**src/rtl/fpga_reg_loader.sv**
```systemverilog
// Button-driven 32-bit operand loader: debounces btn, captures sw in two halves, writes TARGET_REG while stalling the CPU.
// Optional feature macro LOADER_ECHO_EN: registered echo of the last captured half.
module fpga_reg_loader #(
  parameter int unsigned DEBOUNCE_CYCLES = 1000000,
  parameter int unsigned CNT_W           = 20,
  parameter logic [3:0]  TARGET_REG      = 4'b0001
) (
  input  logic        clk,
  input  logic        reset,
  input  logic [15:0] sw,
  input  logic        btn,
  output logic        wr_req,
  output logic [3:0]  wr_addr,
  output logic [31:0] wr_data,
  input  logic        wr_ack,
  output logic        cpu_hold,
  output logic [1:0]  phase,
  output logic [15:0] echo
);

  typedef enum logic [1:0] {
    LOAD_LO = 2'b00,
    LOAD_HI = 2'b01,
    WRITE   = 2'b10,
    RUN     = 2'b11
  } state_e;

  localparam logic [CNT_W-1:0] CNT_MAX = CNT_W'(DEBOUNCE_CYCLES);

  logic             sync1_q, sync2_q;
  logic             deb_q, deb_d;
  logic             press_q, press_d;
  logic [CNT_W-1:0] cnt_q, cnt_d;
  state_e           state_q, state_d;
  logic [31:0]      data_q, data_d;

  // The level flips on the mismatch cycle after the counter has seen DEBOUNCE_CYCLES mismatches.
  always_comb begin
    cnt_d   = '0;
    deb_d   = deb_q;
    press_d = 1'b0;
    if (sync2_q != deb_q) begin
      if (cnt_q == CNT_MAX) begin
        deb_d   = sync2_q;
        press_d = sync2_q;
      end else begin
        cnt_d = cnt_q + 1'b1;
      end
    end
  end

  always_ff @(posedge clk) begin
    if (reset) begin
      sync1_q <= 1'b0;
      sync2_q <= 1'b0;
      deb_q   <= 1'b0;
      press_q <= 1'b0;
      cnt_q   <= '0;
    end else begin
      sync1_q <= btn;
      sync2_q <= sync1_q;
      deb_q   <= deb_d;
      press_q <= press_d;
      cnt_q   <= cnt_d;
    end
  end

  always_comb begin
    state_d = state_q;
    data_d  = data_q;
    case (state_q)
      LOAD_LO: begin
        if (press_q) begin
          data_d[15:0] = sw;
          state_d      = LOAD_HI;
        end
      end
      LOAD_HI: begin
        if (press_q) begin
          data_d[31:16] = sw;
          state_d       = WRITE;
        end
      end
      WRITE: begin
        if (wr_ack) state_d = RUN;
      end
      RUN: begin
        if (press_q) state_d = LOAD_LO;
      end
      default: state_d = LOAD_LO;
    endcase
  end

  always_ff @(posedge clk) begin
    if (reset) begin
      state_q <= LOAD_LO;
      data_q  <= '0;
    end else begin
      state_q <= state_d;
      data_q  <= data_d;
    end
  end

  assign wr_req   = (state_q == WRITE);
  assign cpu_hold = (state_q != RUN);
  assign phase    = state_q;
  assign wr_addr  = TARGET_REG;
  assign wr_data  = data_q;

`ifdef LOADER_ECHO_EN
  logic        capture;
  logic [15:0] echo_q;

  assign capture = press_q && ((state_q == LOAD_LO) || (state_q == LOAD_HI));

  always_ff @(posedge clk) begin
    if (reset) begin
      echo_q <= '0;
    end else if (capture) begin
      echo_q <= sw;
    end
  end

  // Once both halves are in, the display reverts to the low half of the operand.
  assign echo = ((state_q == WRITE) || (state_q == RUN)) ? data_q[15:0] : echo_q;
`else
  assign echo = 16'h0000;
`endif

endmodule

```
**config.mk**
```make
export PLATFORM = asap7
export DESIGN_NAME = fpga_reg_loader
export DESIGN_NICKNAME = d
export VERILOG_FILES = /design/src/rtl/fpga_reg_loader.sv
export SDC_FILE = /design/constraint.sdc
export NUM_CORES = 1
export LEC_CHECK = 0
export BUFFER_PORTS_ARGS = -buffer_cell BUFx2_ASAP7_75t_R
export CAP_MARGIN = 25
export CORE_UTILIZATION = 57
export CORNER = TC
export CTS_CLUSTER_DIAMETER = 5
export DETAILED_ROUTE_END_ITERATION = 16
export GPL_ROUTABILITY_DRIVEN = 1
export PLACE_DENSITY_LB_ADDON = 0.1
export SYNTH_ARGS = -nofsm -noshare
export SYNTH_HDL_FRONTEND = slang
export SYNTH_SLANG_ARGS = --single-unit
```
**constraint.sdc**
```tcl
# times in ps, capacitances in fF
create_clock -name clk -period 670 [get_ports clk]
set_input_delay 134 -clock clk [delete_from_list [all_inputs] [get_ports clk]]
set_output_delay 134 -clock clk [all_outputs]
set_load 2 [all_outputs]
```
# After elaboration in Yosys (flattened, before gate mapping)
# Index checks and enable logic that the tools add are counted.
[word_totals]
inputBits = 20
word_cells = 33
out_inout_bits = 56
reg_bits = 58
[op_classes]
bitwise_logic = 2
n_mux = 5
n_addsub = 1
n_eq_ne = 10
reduce_logical = 7
[ops]
columns = ["operator", "count"]
rows = [
  ["$add A20 B1 Y20 const B", 1],
  ["$eq A20 B20 Y1 const B", 1],
  ["$mux W2", 4],
  ["$ne A2 B2 Y1 const B", 4],
  ["$pmux W2 S4", 1],
  ["$reduce_and A2 Y1", 3],
  ["$reduce_or A3 Y1", 2],
  ["$eq A2 B2 Y1 const B", 2],
  ["$reduce_and A4 Y1", 1],
  ["$eq A2 B1 Y1 const B", 1],
  ["$logic_not A2 Y1", 1],
  ["$ne A2 B1 Y1 const B", 1],
  ["$not A1 Y1", 2],
  ["$ne A1 B1 Y1", 1],
]

# Logic depth before layout (Yosys ltp)
# Gate-level depths: netlist of the first run.
[logic_depth]
depth_word = 3
mapped_depth = 6
ltp_nobuf = 5

# Worst setup path before layout of the first run
# Ideal clock, no wire load.
[synth_path]
path_kind = "register to register"
startpoint = "register cnt_q[0]"
endpoint = "register cnt_q[11]"
period_less_slack_ps = 308.6
slack_ps = 361.4
n_path_buf = 1
required_ps = 652.7
stages_incl_launch_ff = 7
arrival_ps = 291.4
cell_sequence = "DFFHQNx1 OR5x1 OR4x1 BUFx6f OR4x1 XOR2x2 AND2x2"
[synth_via]
elab_chain_cells = 2
[synth_lines]
columns = ["item", "line_no", "source"]
rows = [
  ["start, declared", "33", "logic [CNT_W-1:0] cnt_q, cnt_d;"],
  ["start signal, assigned", "64", "cnt_q <= cnt_d;"],
  ["branches (longest 2 deep; another with $add A20 B1 Y20)", "n/a", ""],
]
# Parallel ways; which one is timed is not known.
# A chain may end at the register's enable or synchronous reset.

# Worst setup path after layout of the first run
[layout_path]
startpoint = "register state_q[1], in the netlist phase[1]"
endpoint = "output wr_req"
[layout_via]
elab_chain_cells = 1
[layout_lines]
columns = ["item", "line_no", "source"]
rows = [
  ["start, declared", "34", "state_e state_q, state_d;"],
  ["start signal, assigned", "99", "state_q <= state_d;"],
  ["$eq A2 B2 Y1", "104", "assign wr_req = (state_q == WRITE);"],
  ["end, declared", "12", "output logic wr_req,"],
]
# No other way between the ends.

==> results of run 1 <==
==> routing by layer <==
metal / wire length, µm / track usage / vias to the layer above
M3: 269 / 0.142 / 130
M6: 0 / 0 / 0
M1: - / - / 990
M7: 0 / 0 / -
M2: 235 / 0.159 / 1246
M5: 39 / 0.0393 / 0
M4: 55 / 0.0302 / 52
==> per-stage QoR <==
step | area (µm²) | util | cells | total power (W)
CTS | 41.8 | 0.676 | 394 | 0.000192
finish | 41.8 | 0.676 | 394 | 0.000191
detailed placement | 39.9 | 0.647 | 378 | 0.000112
floorplan | 36.7 | - | 298 | 0.000112
global route | 41.8 | 0.676 | 394 | 0.000195
global placement | 39.9 | 0.647 | 378 | 0.000112
==> layout make-up <==
type,instances,area [µm²]
inverters,43,1.88
clock inverters,2,0.146
fillers,387,20.0
repair buffers,55,4.01
flip-flops and latches,58,16.9
well taps,58,1.69
tie cells,20,0.875
clock buffers,14,1.69
multi-input cells,144,14.6
==> worst register-to-register path, stage delays in order, from the launching register on <==
cell      delay (ps)
DFFHQNx1         114
INVx1             46
OR3x1            125
NAND2x1           44
OA211x2           33
==> final timing paths <==
kind | from | to | slack [ps]
setup / recovery | phase[1] | wr_req | 263
hold reg to reg | sync1_q | sync2_q | 49
setup reg to reg | phase[1] | wr_data[9] | 295
hold / removal | sync1_q | sync2_q | 49
==> cells by family after synthesis <==
family	after synthesis	synth area share
and+or+nand+nor	80	0.202
DFF	58	0.471
buffers and inverters	76	0.121
AOI/OAI and AO/OA	58	0.176
other	2	0.00244
xor gates and xnor gates	6	0.0272
==> sequential cells by signal (all words and copies together) (netlist names) <==
register  cells
phase         2
wr_data      32
sync2_q       1
deb_q         1
sync1_q       1
press_q       1
cnt_q        20
==> where the power goes <==
part	total (W)	internal (W)	switching, W
clock network	0.0000837	0.0000459	0.0000378
logic	0.00000550	0.00000180	0.00000367
registers	0.000102	0.000102	0.000000183
==> placed cells by master (no fill, tap or decap), types with 2 or more instances in the layout <==
master	count
AND2x2	8
AND3x1	15
AND4x1	3
AND5x1	2
AO21x1	17
BUFx10	2
BUFx2	65
DFFHQNx1	58
INVx1	43
INVx3	2
NAND2x1	28
NOR2x1	3
OA211x2	34
OAI21x1	5
OR2x2	5
OR3x1	8
OR4x1	5
OR5x1	2
TIELOx1	19
XOR2x2	4
==> impl_metrics.tcl, run 1 <==
set metrics [dict create \
    slew_headroom 0.185 \
    hp-class "flip-flop to flip-flop" \
    synthesis.area_um2 35.9 \
    hold_ws_ps 48.8 \
    fin_crit_sh 0.607 \
    cts-root-buf "BUFx2" \
    fin_tns_setup_ps 0 \
    yosysTopAreaCellShare 0.471 \
    ir_drop_mv 1.92 \
    critPathCaptureType "output pin" \
    setup_ws_ps 263 \
    setup_viol_count_final 0 \
    clkLatencyLatePin_ps 60 \
    post-place-ws_ps 300 \
    coreArea_um2 61.7 \
    grt_util_all_layers 0.0753 \
    cp.depth 3 \
    drc 0 \
    die_w_um 9.94 \
    numCtsBuffers 9 \
    grt_pass1_wl_um 967 \
    drtIter0Drc 44 \
    cts_max_level 3 \
    drive_above_1_share 0.369 \
    power_density_mw_per_mm2 4580 \
    path_class "flip-flop to output pin" \
    die_area_um2 98.7 \
    netlist_top_cells_count "DFFHQNx1, INVx1, OA211x2" \
    post_drt_wl_per_cell_um 1.52 \
    cp_top_family "flip-flops" \
    yosysUniqueCellTypes 25 \
    ys_ff_latch 58 \
    critPathMaxFanout 20 \
    n_antenna_cell 0 \
    rows 29 \
    ant_nets 0 \
    critical-path-max-stage-delay_ps 114 \
    ios 76 \
    grt_pass1_vias 2322 \
    run_status "complete, no violations" \
    path_cells "INVx1, AND2x2, BUFx2" \
    firstDrtPassIters 3 \
    fmaxAchievable_mhz 2460 \
    cts.sinks 58 \
    num_vias 2418 \
    port_buffers 55 \
    min_path_cells 1 \
    grt_start_max_net_pins 36 \
    tightestPinTransition_ps 261 \
    crit_slowest_cell "DFFHQNx1" \
    gp_congestion 0.524 \
    hpwl_um 434 \
    synthTopCellsByArea "DFFHQNx1, OA211x2, NAND2x1, BUFx2, INVx1" \
    syn_area_per_cell_um2 0.128 \
    reg2reg_depth 4 \
    cts_setup_buffers 0 \
    synthCells 280 \
    cts_resized 0 \
    grt-ovfl-total 0 \
    start_util 0.582 \
    skew_ps 5.57 \
    die_h_um 9.94 \
    finalHoldViolCount 0 \
    viasPerCell 6.14 \
    final.min_clock_period_ps 407 \
    yosysSeqAreaShare 0.471 \
    required_ps 536 \
    final_nets 351 \
    clockBufferDepth 2 \
    path_clk_slew_ps 32 \
    path_buf_inv 2 \
    max-cap-violations 0 \
    synth_top_area_cell "DFFHQNx1" \
    cp.arrival_ps 273 \
    drt-total-wl_um 600 \
    synth_flop_cell "DFFHQNx1" \
    yosys_warnings 1 \
    synth_most_common_cell "DFFHQNx1" \
    total_leakage_power_nw 40.6 \
    postSynth.asyncResetShare 0 \
    rsz0062_at_grt "false" \
    postCtsHoldBufs 0 \
    cts_tree "done" \
    area_delta_synth_final_pct 16.3 \
    finalMaxSlewViolations 0 \
    start_kind "flip-flop" \
]
Note: power is estimated with default switching activity, not from simulation.
==> run 2, diff against run 1 <==
ABC_AREA = 1   (was unset)
CORE_UTILIZATION = 55   (was 57)
clock period = 400 ps   (was 670 ps; I/O delays follow)
==> run 2 against run 1 <==
Net effect: non-clock buffer count is 1 higher; worst setup slack got worse by 200 ps; highest routed layer unchanged; largest cell class is now multi-input combinational cells; power increased by 69%; via count grew 13%; clock power rose by 68%; synthesized area rose by 19%; final cell count rose by 18%.
==> impl_metrics.tcl, run 2 <==
set metrics [dict create \
    critPathMaxFanout 22 \
    drc 0 \
    cts_resized 0 \
    finalHoldViolCount 0 \
    synthesis.area_um2 42.6 \
    synth_xor_area_frac 0.0339 \
    synth_flop_cell "DFFHQNx1" \
    postCtsHoldBufs 0 \
    synthCells 342 \
    die_w_um 10.8 \
    power_w 0.000322 \
    path_clk_slew_ps 29 \
    num_vias 2722 \
    run_status "complete, no violations" \
    ant_nets 0 \
    grt_util_all_layers 0.0768 \
    die_area_um2 117 \
    ir_drop_mv 2.53 \
    netlist_top_cells_count "DFFHQNx1, INVx1, OA21x2" \
    drive_above_1_share 0.424 \
    fmaxAchievable_mhz 2970 \
    ios 76 \
    coreArea_um2 75.6 \
    postSynth.asyncResetShare 0 \
    grt_pass1_vias 2631 \
    yosysTopAreaCellShare 0.397 \
    total_leakage_power_nw 47.0 \
    setup_viol_count_final 0 \
    cts_setup_buffers 0 \
    grt_pass1_wl_mm 1.15 \
    synthSimpleGateAreaFrac 0.259 \
    critical-path-max-stage-delay_ps 81 \
    crit_start "phase[0]" \
    cts-root-buf "BUFx2" \
    synth_fa_ha_area_frac 0 \
    ys_ff_latch 58 \
    path_class "flip-flop to output pin" \
    clkLatencyLatePin_ps 62 \
    whs_endpoint "sync2_q" \
    hold_ws_ps 28.3 \
    power_density_mw_per_mm2 6620 \
    synth_comb_area_leader "simple AND/OR/NAND/NOR gates" \
    finalMaxSlewViolations 0 \
    gp_congestion 0.531 \
    hp-start "reset" \
    final_nets 414 \
    synth_top_area_cell "DFFHQNx1" \
    slew_headroom 0.492 \
    tightestPinTransition_ps 163 \
    fin_crit_sh 0.842 \
    synth_compound_area_frac 0.184 \
    synthTopCellsByArea "DFFHQNx1, OA21x2, NOR2x1, INVx1, BUFx2" \
    syn_area_per_cell_um2 0.125 \
    hp-class "input pin to flip-flop" \
    hpwl_um 530 \
    stdcell_area_um2 48.7 \
    firstDrtPassIters 4 \
    cp.depth 3 \
    largest_reg_flops 32 \
    grt-ovfl-total 0 \
    clockBufferDepth 2 \
    start_util 0.564 \
    cts_tree "done" \
    instances_no_fill 463 \
    drt-total-wl_um 697 \
    critPathCaptureType "output pin" \
    cts_max_level 3 \
    synth_most_common_cell "DFFHQNx1" \
    port_buffers 55 \
    rows 32 \
    grt_start_max_net_pins 37 \
    skew_ps 5.44 \
    cp_top_family "buffers and inverters" \
    final.min_clock_period_ps 337 \
    place_area_um2 46.8 \
    yosysUniqueCellTypes 30 \
    reg2reg_depth 7 \
    rsz0062_at_grt "false" \
    drtIter0Drc 55 \
    path_cells "INVx1, NOR2x1, BUFx2" \
    yosys_warnings 1 \
    die_h_um 10.8 \
    mostFrequentLayoutCell "BUFx2" \
    fin_tns_setup_ps 0 \
    area_delta_synth_final_pct 14.3 \
    dp_cells 447 \
    post_drt_wl_per_cell_um 1.51 \
    path_buf_inv 2 \
    n_antenna_cell 0 \
    cp.arrival_ps 257 \
    cts.sinks 58 \
    max-cap-violations 0 \
    start_kind "flip-flop" \
    r2r_slack_ps 114 \
    crit_slowest_cell "INVx1" \
    yosysSeqAreaShare 0.397 \
    required_ps 320 \
    min_path_cells 2 \
    viasPerCell 5.88 \
    rr_endpoint "cnt_q[17]" \
    numCtsBuffers 9 \
    final_cell_mix "BUFx2, DFFHQNx1, INVx1, OA21x2, NOR2x1" \
    regToRegStartpoint "cnt_q[3]" \
]
-- run 2: cell count changes after synthesis, moves of 8 or more --
cell     change
AND2x2       +8
AND3x1      -12
AO21x1      -15
AOI21x1     +10
INVx1       +10
NOR2x1      +25
NOR2x2       +8
OA211x2     -18
OA21x2      +35
OR4x1       +11
-- run 2: layer usage --
layer / routed length, µm / part of all wire / up-vias / track usage
M1: - / - / 1155 / -
M6: 0 / 0 / 0 / 0
M4: 61 / 0.088 / 57 / 0.0317
M2: 285 / 0.41 / 1384 / 0.175
M7: 0 / 0 / - / 0
M3: 304 / 0.44 / 126 / 0.137
M5: 45 / 0.065 / 0 / 0.0359
-- run 2: cells by family after synthesis --
logic type      count (synthesis)
flops                          58
other cells                     2
simple gates                  109
xor+xnor                        9
compound gates                 72
buf+inv                        92
-- run 2: power by group --
group | internal, W | switching [W]
registers | 0.000170 | 0.000000266
logic | 0.00000341 | 0.00000716
clock network | 0.0000768 | 0.0000641
-- run 2: worst max-delay path by stage --
stage                       end
finish                   wr_req
global route             wr_req
CTS                      wr_req
detailed placement    cnt_q[17]
global placement    wr_data[18]
floorplan             cnt_q[16]
-- run 2: layout make-up --
class	instances	area, µm²
timing repair buffer	56	4.10
clock inverter	2	0.146
fill	448	26.9
tap	64	1.87
inverter	59	2.77
tie	20	0.875
sequential	58	16.9
multi-input combinational	190	20.3
clock buffer	14	1.69
-- run 2: per-stage QoR --
stage | setup slack (ps) | util
2_1_floorplan | 164 | -
3_3_place_gp | 119 | 0.620
3_5_place_dp | 117 | 0.620
4_1_cts | 60.8 | 0.644
5_1_grt | 47.8 | 0.644
6_report | 63.0 | 0.644
==> run 3, diff against run 2 <==
clock period = 340 ps   (was 400 ps; I/O delays follow)
==> run 3 against run 2 <==
Net effect: via count is 1.2% higher; count of clock-buffer cells in the layout stayed put; critical path depth stayed put; sequential power is 18% higher; critical endpoint is now cpu_hold.
==> impl_metrics.tcl, run 3 (synthesis gave the netlist of run 2 again) <==
set metrics [dict create \
    run_status "complete, no violations" \
    clockBufferDepth 2 \
    post_drt_wl_per_cell_um 1.52 \
    ant_nets 0 \
    rr_endpoint "cnt_q[19]" \
    drtIter0Drc 57 \
    crit_slowest_cell "DFFHQNx1" \
    critical-path-max-stage-delay_ps 73 \
    reg2reg_depth 7 \
    dp_cells 450 \
    mostFrequentLayoutCell "BUFx2" \
    path_class "flip-flop to output pin" \
    drive_above_1_share 0.426 \
    die_w_um 10.8 \
    firstDrtPassIters 4 \
    path_buf_inv 2 \
    cts-root-buf "BUFx2" \
    p_sw_frac 0.236 \
    die_h_um 10.8 \
    grt_start_max_net_pins 37 \
    n_antenna_cell 0 \
    required_ps 272 \
    viasPerCell 5.92 \
    cts_tree "done" \
    cts_max_level 3 \
    instances_no_fill 465 \
    final.min_clock_period_ps 318 \
    ir_drop_mv 1.70 \
    numCtsBuffers 9 \
    regToRegStartpoint "cnt_q[3]" \
    area_delta_synth_final_pct 13.8 \
    largest_reg_flops 32 \
    cp.arrival_ps 250 \
    hold_ws_ps 17.7 \
    final_nets 417 \
    postCtsHoldBufs 0 \
    rsz0062_at_grt "false" \
    start_util 0.564 \
    grt_util_all_layers 0.0789 \
    rows 32 \
    hp-start "reset" \
    tightestPinTransition_ps 131 \
    coreArea_um2 75.6 \
    cts_setup_buffers 0 \
    grt_pass1_vias 2596 \
    drc 0 \
    cts_resized 0 \
    grt-ovfl-total 0 \
    path_cells "INVx1, NAND2x1, BUFx2" \
    stdcell_area_um2 48.5 \
    gp_congestion 0.533 \
    hp-class "input pin to flip-flop" \
    power_density_mw_per_mm2 7110 \
    final_cell_mix "BUFx2, DFFHQNx1, INVx1, OA21x2, NOR2x1" \
    whs_endpoint "sync2_q" \
    combPwrFrac 0.037 \
    port_buffers 55 \
    finalHoldViolCount 0 \
    place_area_um2 47.1 \
    fmaxAchievable_mhz 3150 \
    clkLatencyLatePin_ps 61 \
    cts.sinks 58 \
    die_area_um2 117 \
    max-cap-violations 0 \
    drt-total-wl_um 707 \
    setup_viol_count_final 0 \
    finalMaxSlewViolations 0 \
    min_path_cells 2 \
    slew_headroom 0.590 \
    hpwl_um 546 \
    skew_ps 5.33 \
    r2r_slack_ps 78 \
    cp_top_family "buffers and inverters" \
    critPathMaxFanout 20 \
    total_leakage_power_nw 46.7 \
    net-switching-power_w 0.0000812 \
    fin_crit_sh 0.935 \
    critPathCaptureType "output pin" \
    num_vias 2754 \
    fin_tns_setup_ps 0 \
    start_kind "flip-flop" \
    path_clk_slew_ps 28 \
    ios 76 \
    power_frac_clock 0.380 \
    grt_pass1_wl_mm 1.16 \
    pwr-share-seq 0.583 \
    p_int_w 0.000263 \
]
run 3: power by group through the flow:
stage	Clock, W	Sequential, W	Combinational (W)
3_5_place_dp	0	0.000210	0.0000125
5_1_grt	0.000140	0.000201	0.0000135
4_1_cts	0.000132	0.000201	0.0000126
3_3_place_gp	0	0.000210	0.0000126
2_1_floorplan	0	0.000210	0.0000112
6_report	0.000131	0.000201	0.0000127
run 3: final cells by class:
class,count,area [µm²]
well taps,64,1.87
inverters,59,2.77
repair buffers,59,4.36
tie cells,20,0.875
clock buffers,14,1.28
flip-flops and latches,58,16.9
clock inverters,1,0.0729
multi-input cells,190,20.3
fillers,427,27.1
run 3: worst max-delay path by stage:
stage                  start        end  slack (ps)  cells after the start
global route        phase[1]   cpu_hold           8                      3
global placement    cnt_q[3]  cnt_q[18]          83                      8
floorplan           cnt_q[4]  cnt_q[16]         104                      8
finish              phase[1]   cpu_hold          22                      3
detailed placement  cnt_q[3]  cnt_q[18]          81                      8
CTS                 phase[1]   cpu_hold          21                      3
run 3: metrics by stage:
step	setup WS, ps	total power, W	util
after floorplan	104	0.000221	-
after global placement	83.3	0.000222	0.623
after detailed placement	81.0	0.000222	0.623
after CTS	20.7	0.000346	0.641
after global routing	8.07	0.000355	0.641
final	22.1	0.000345	0.641
run 3: metal layers:
metal  wire [µm]  GRT usage  up-vias
M1             -          -     1160
M2           283      0.173     1416
M3           316      0.143      124
M4            65     0.0364       54
M5            42     0.0378        0
M6             0          0        0
M7             0          0        -
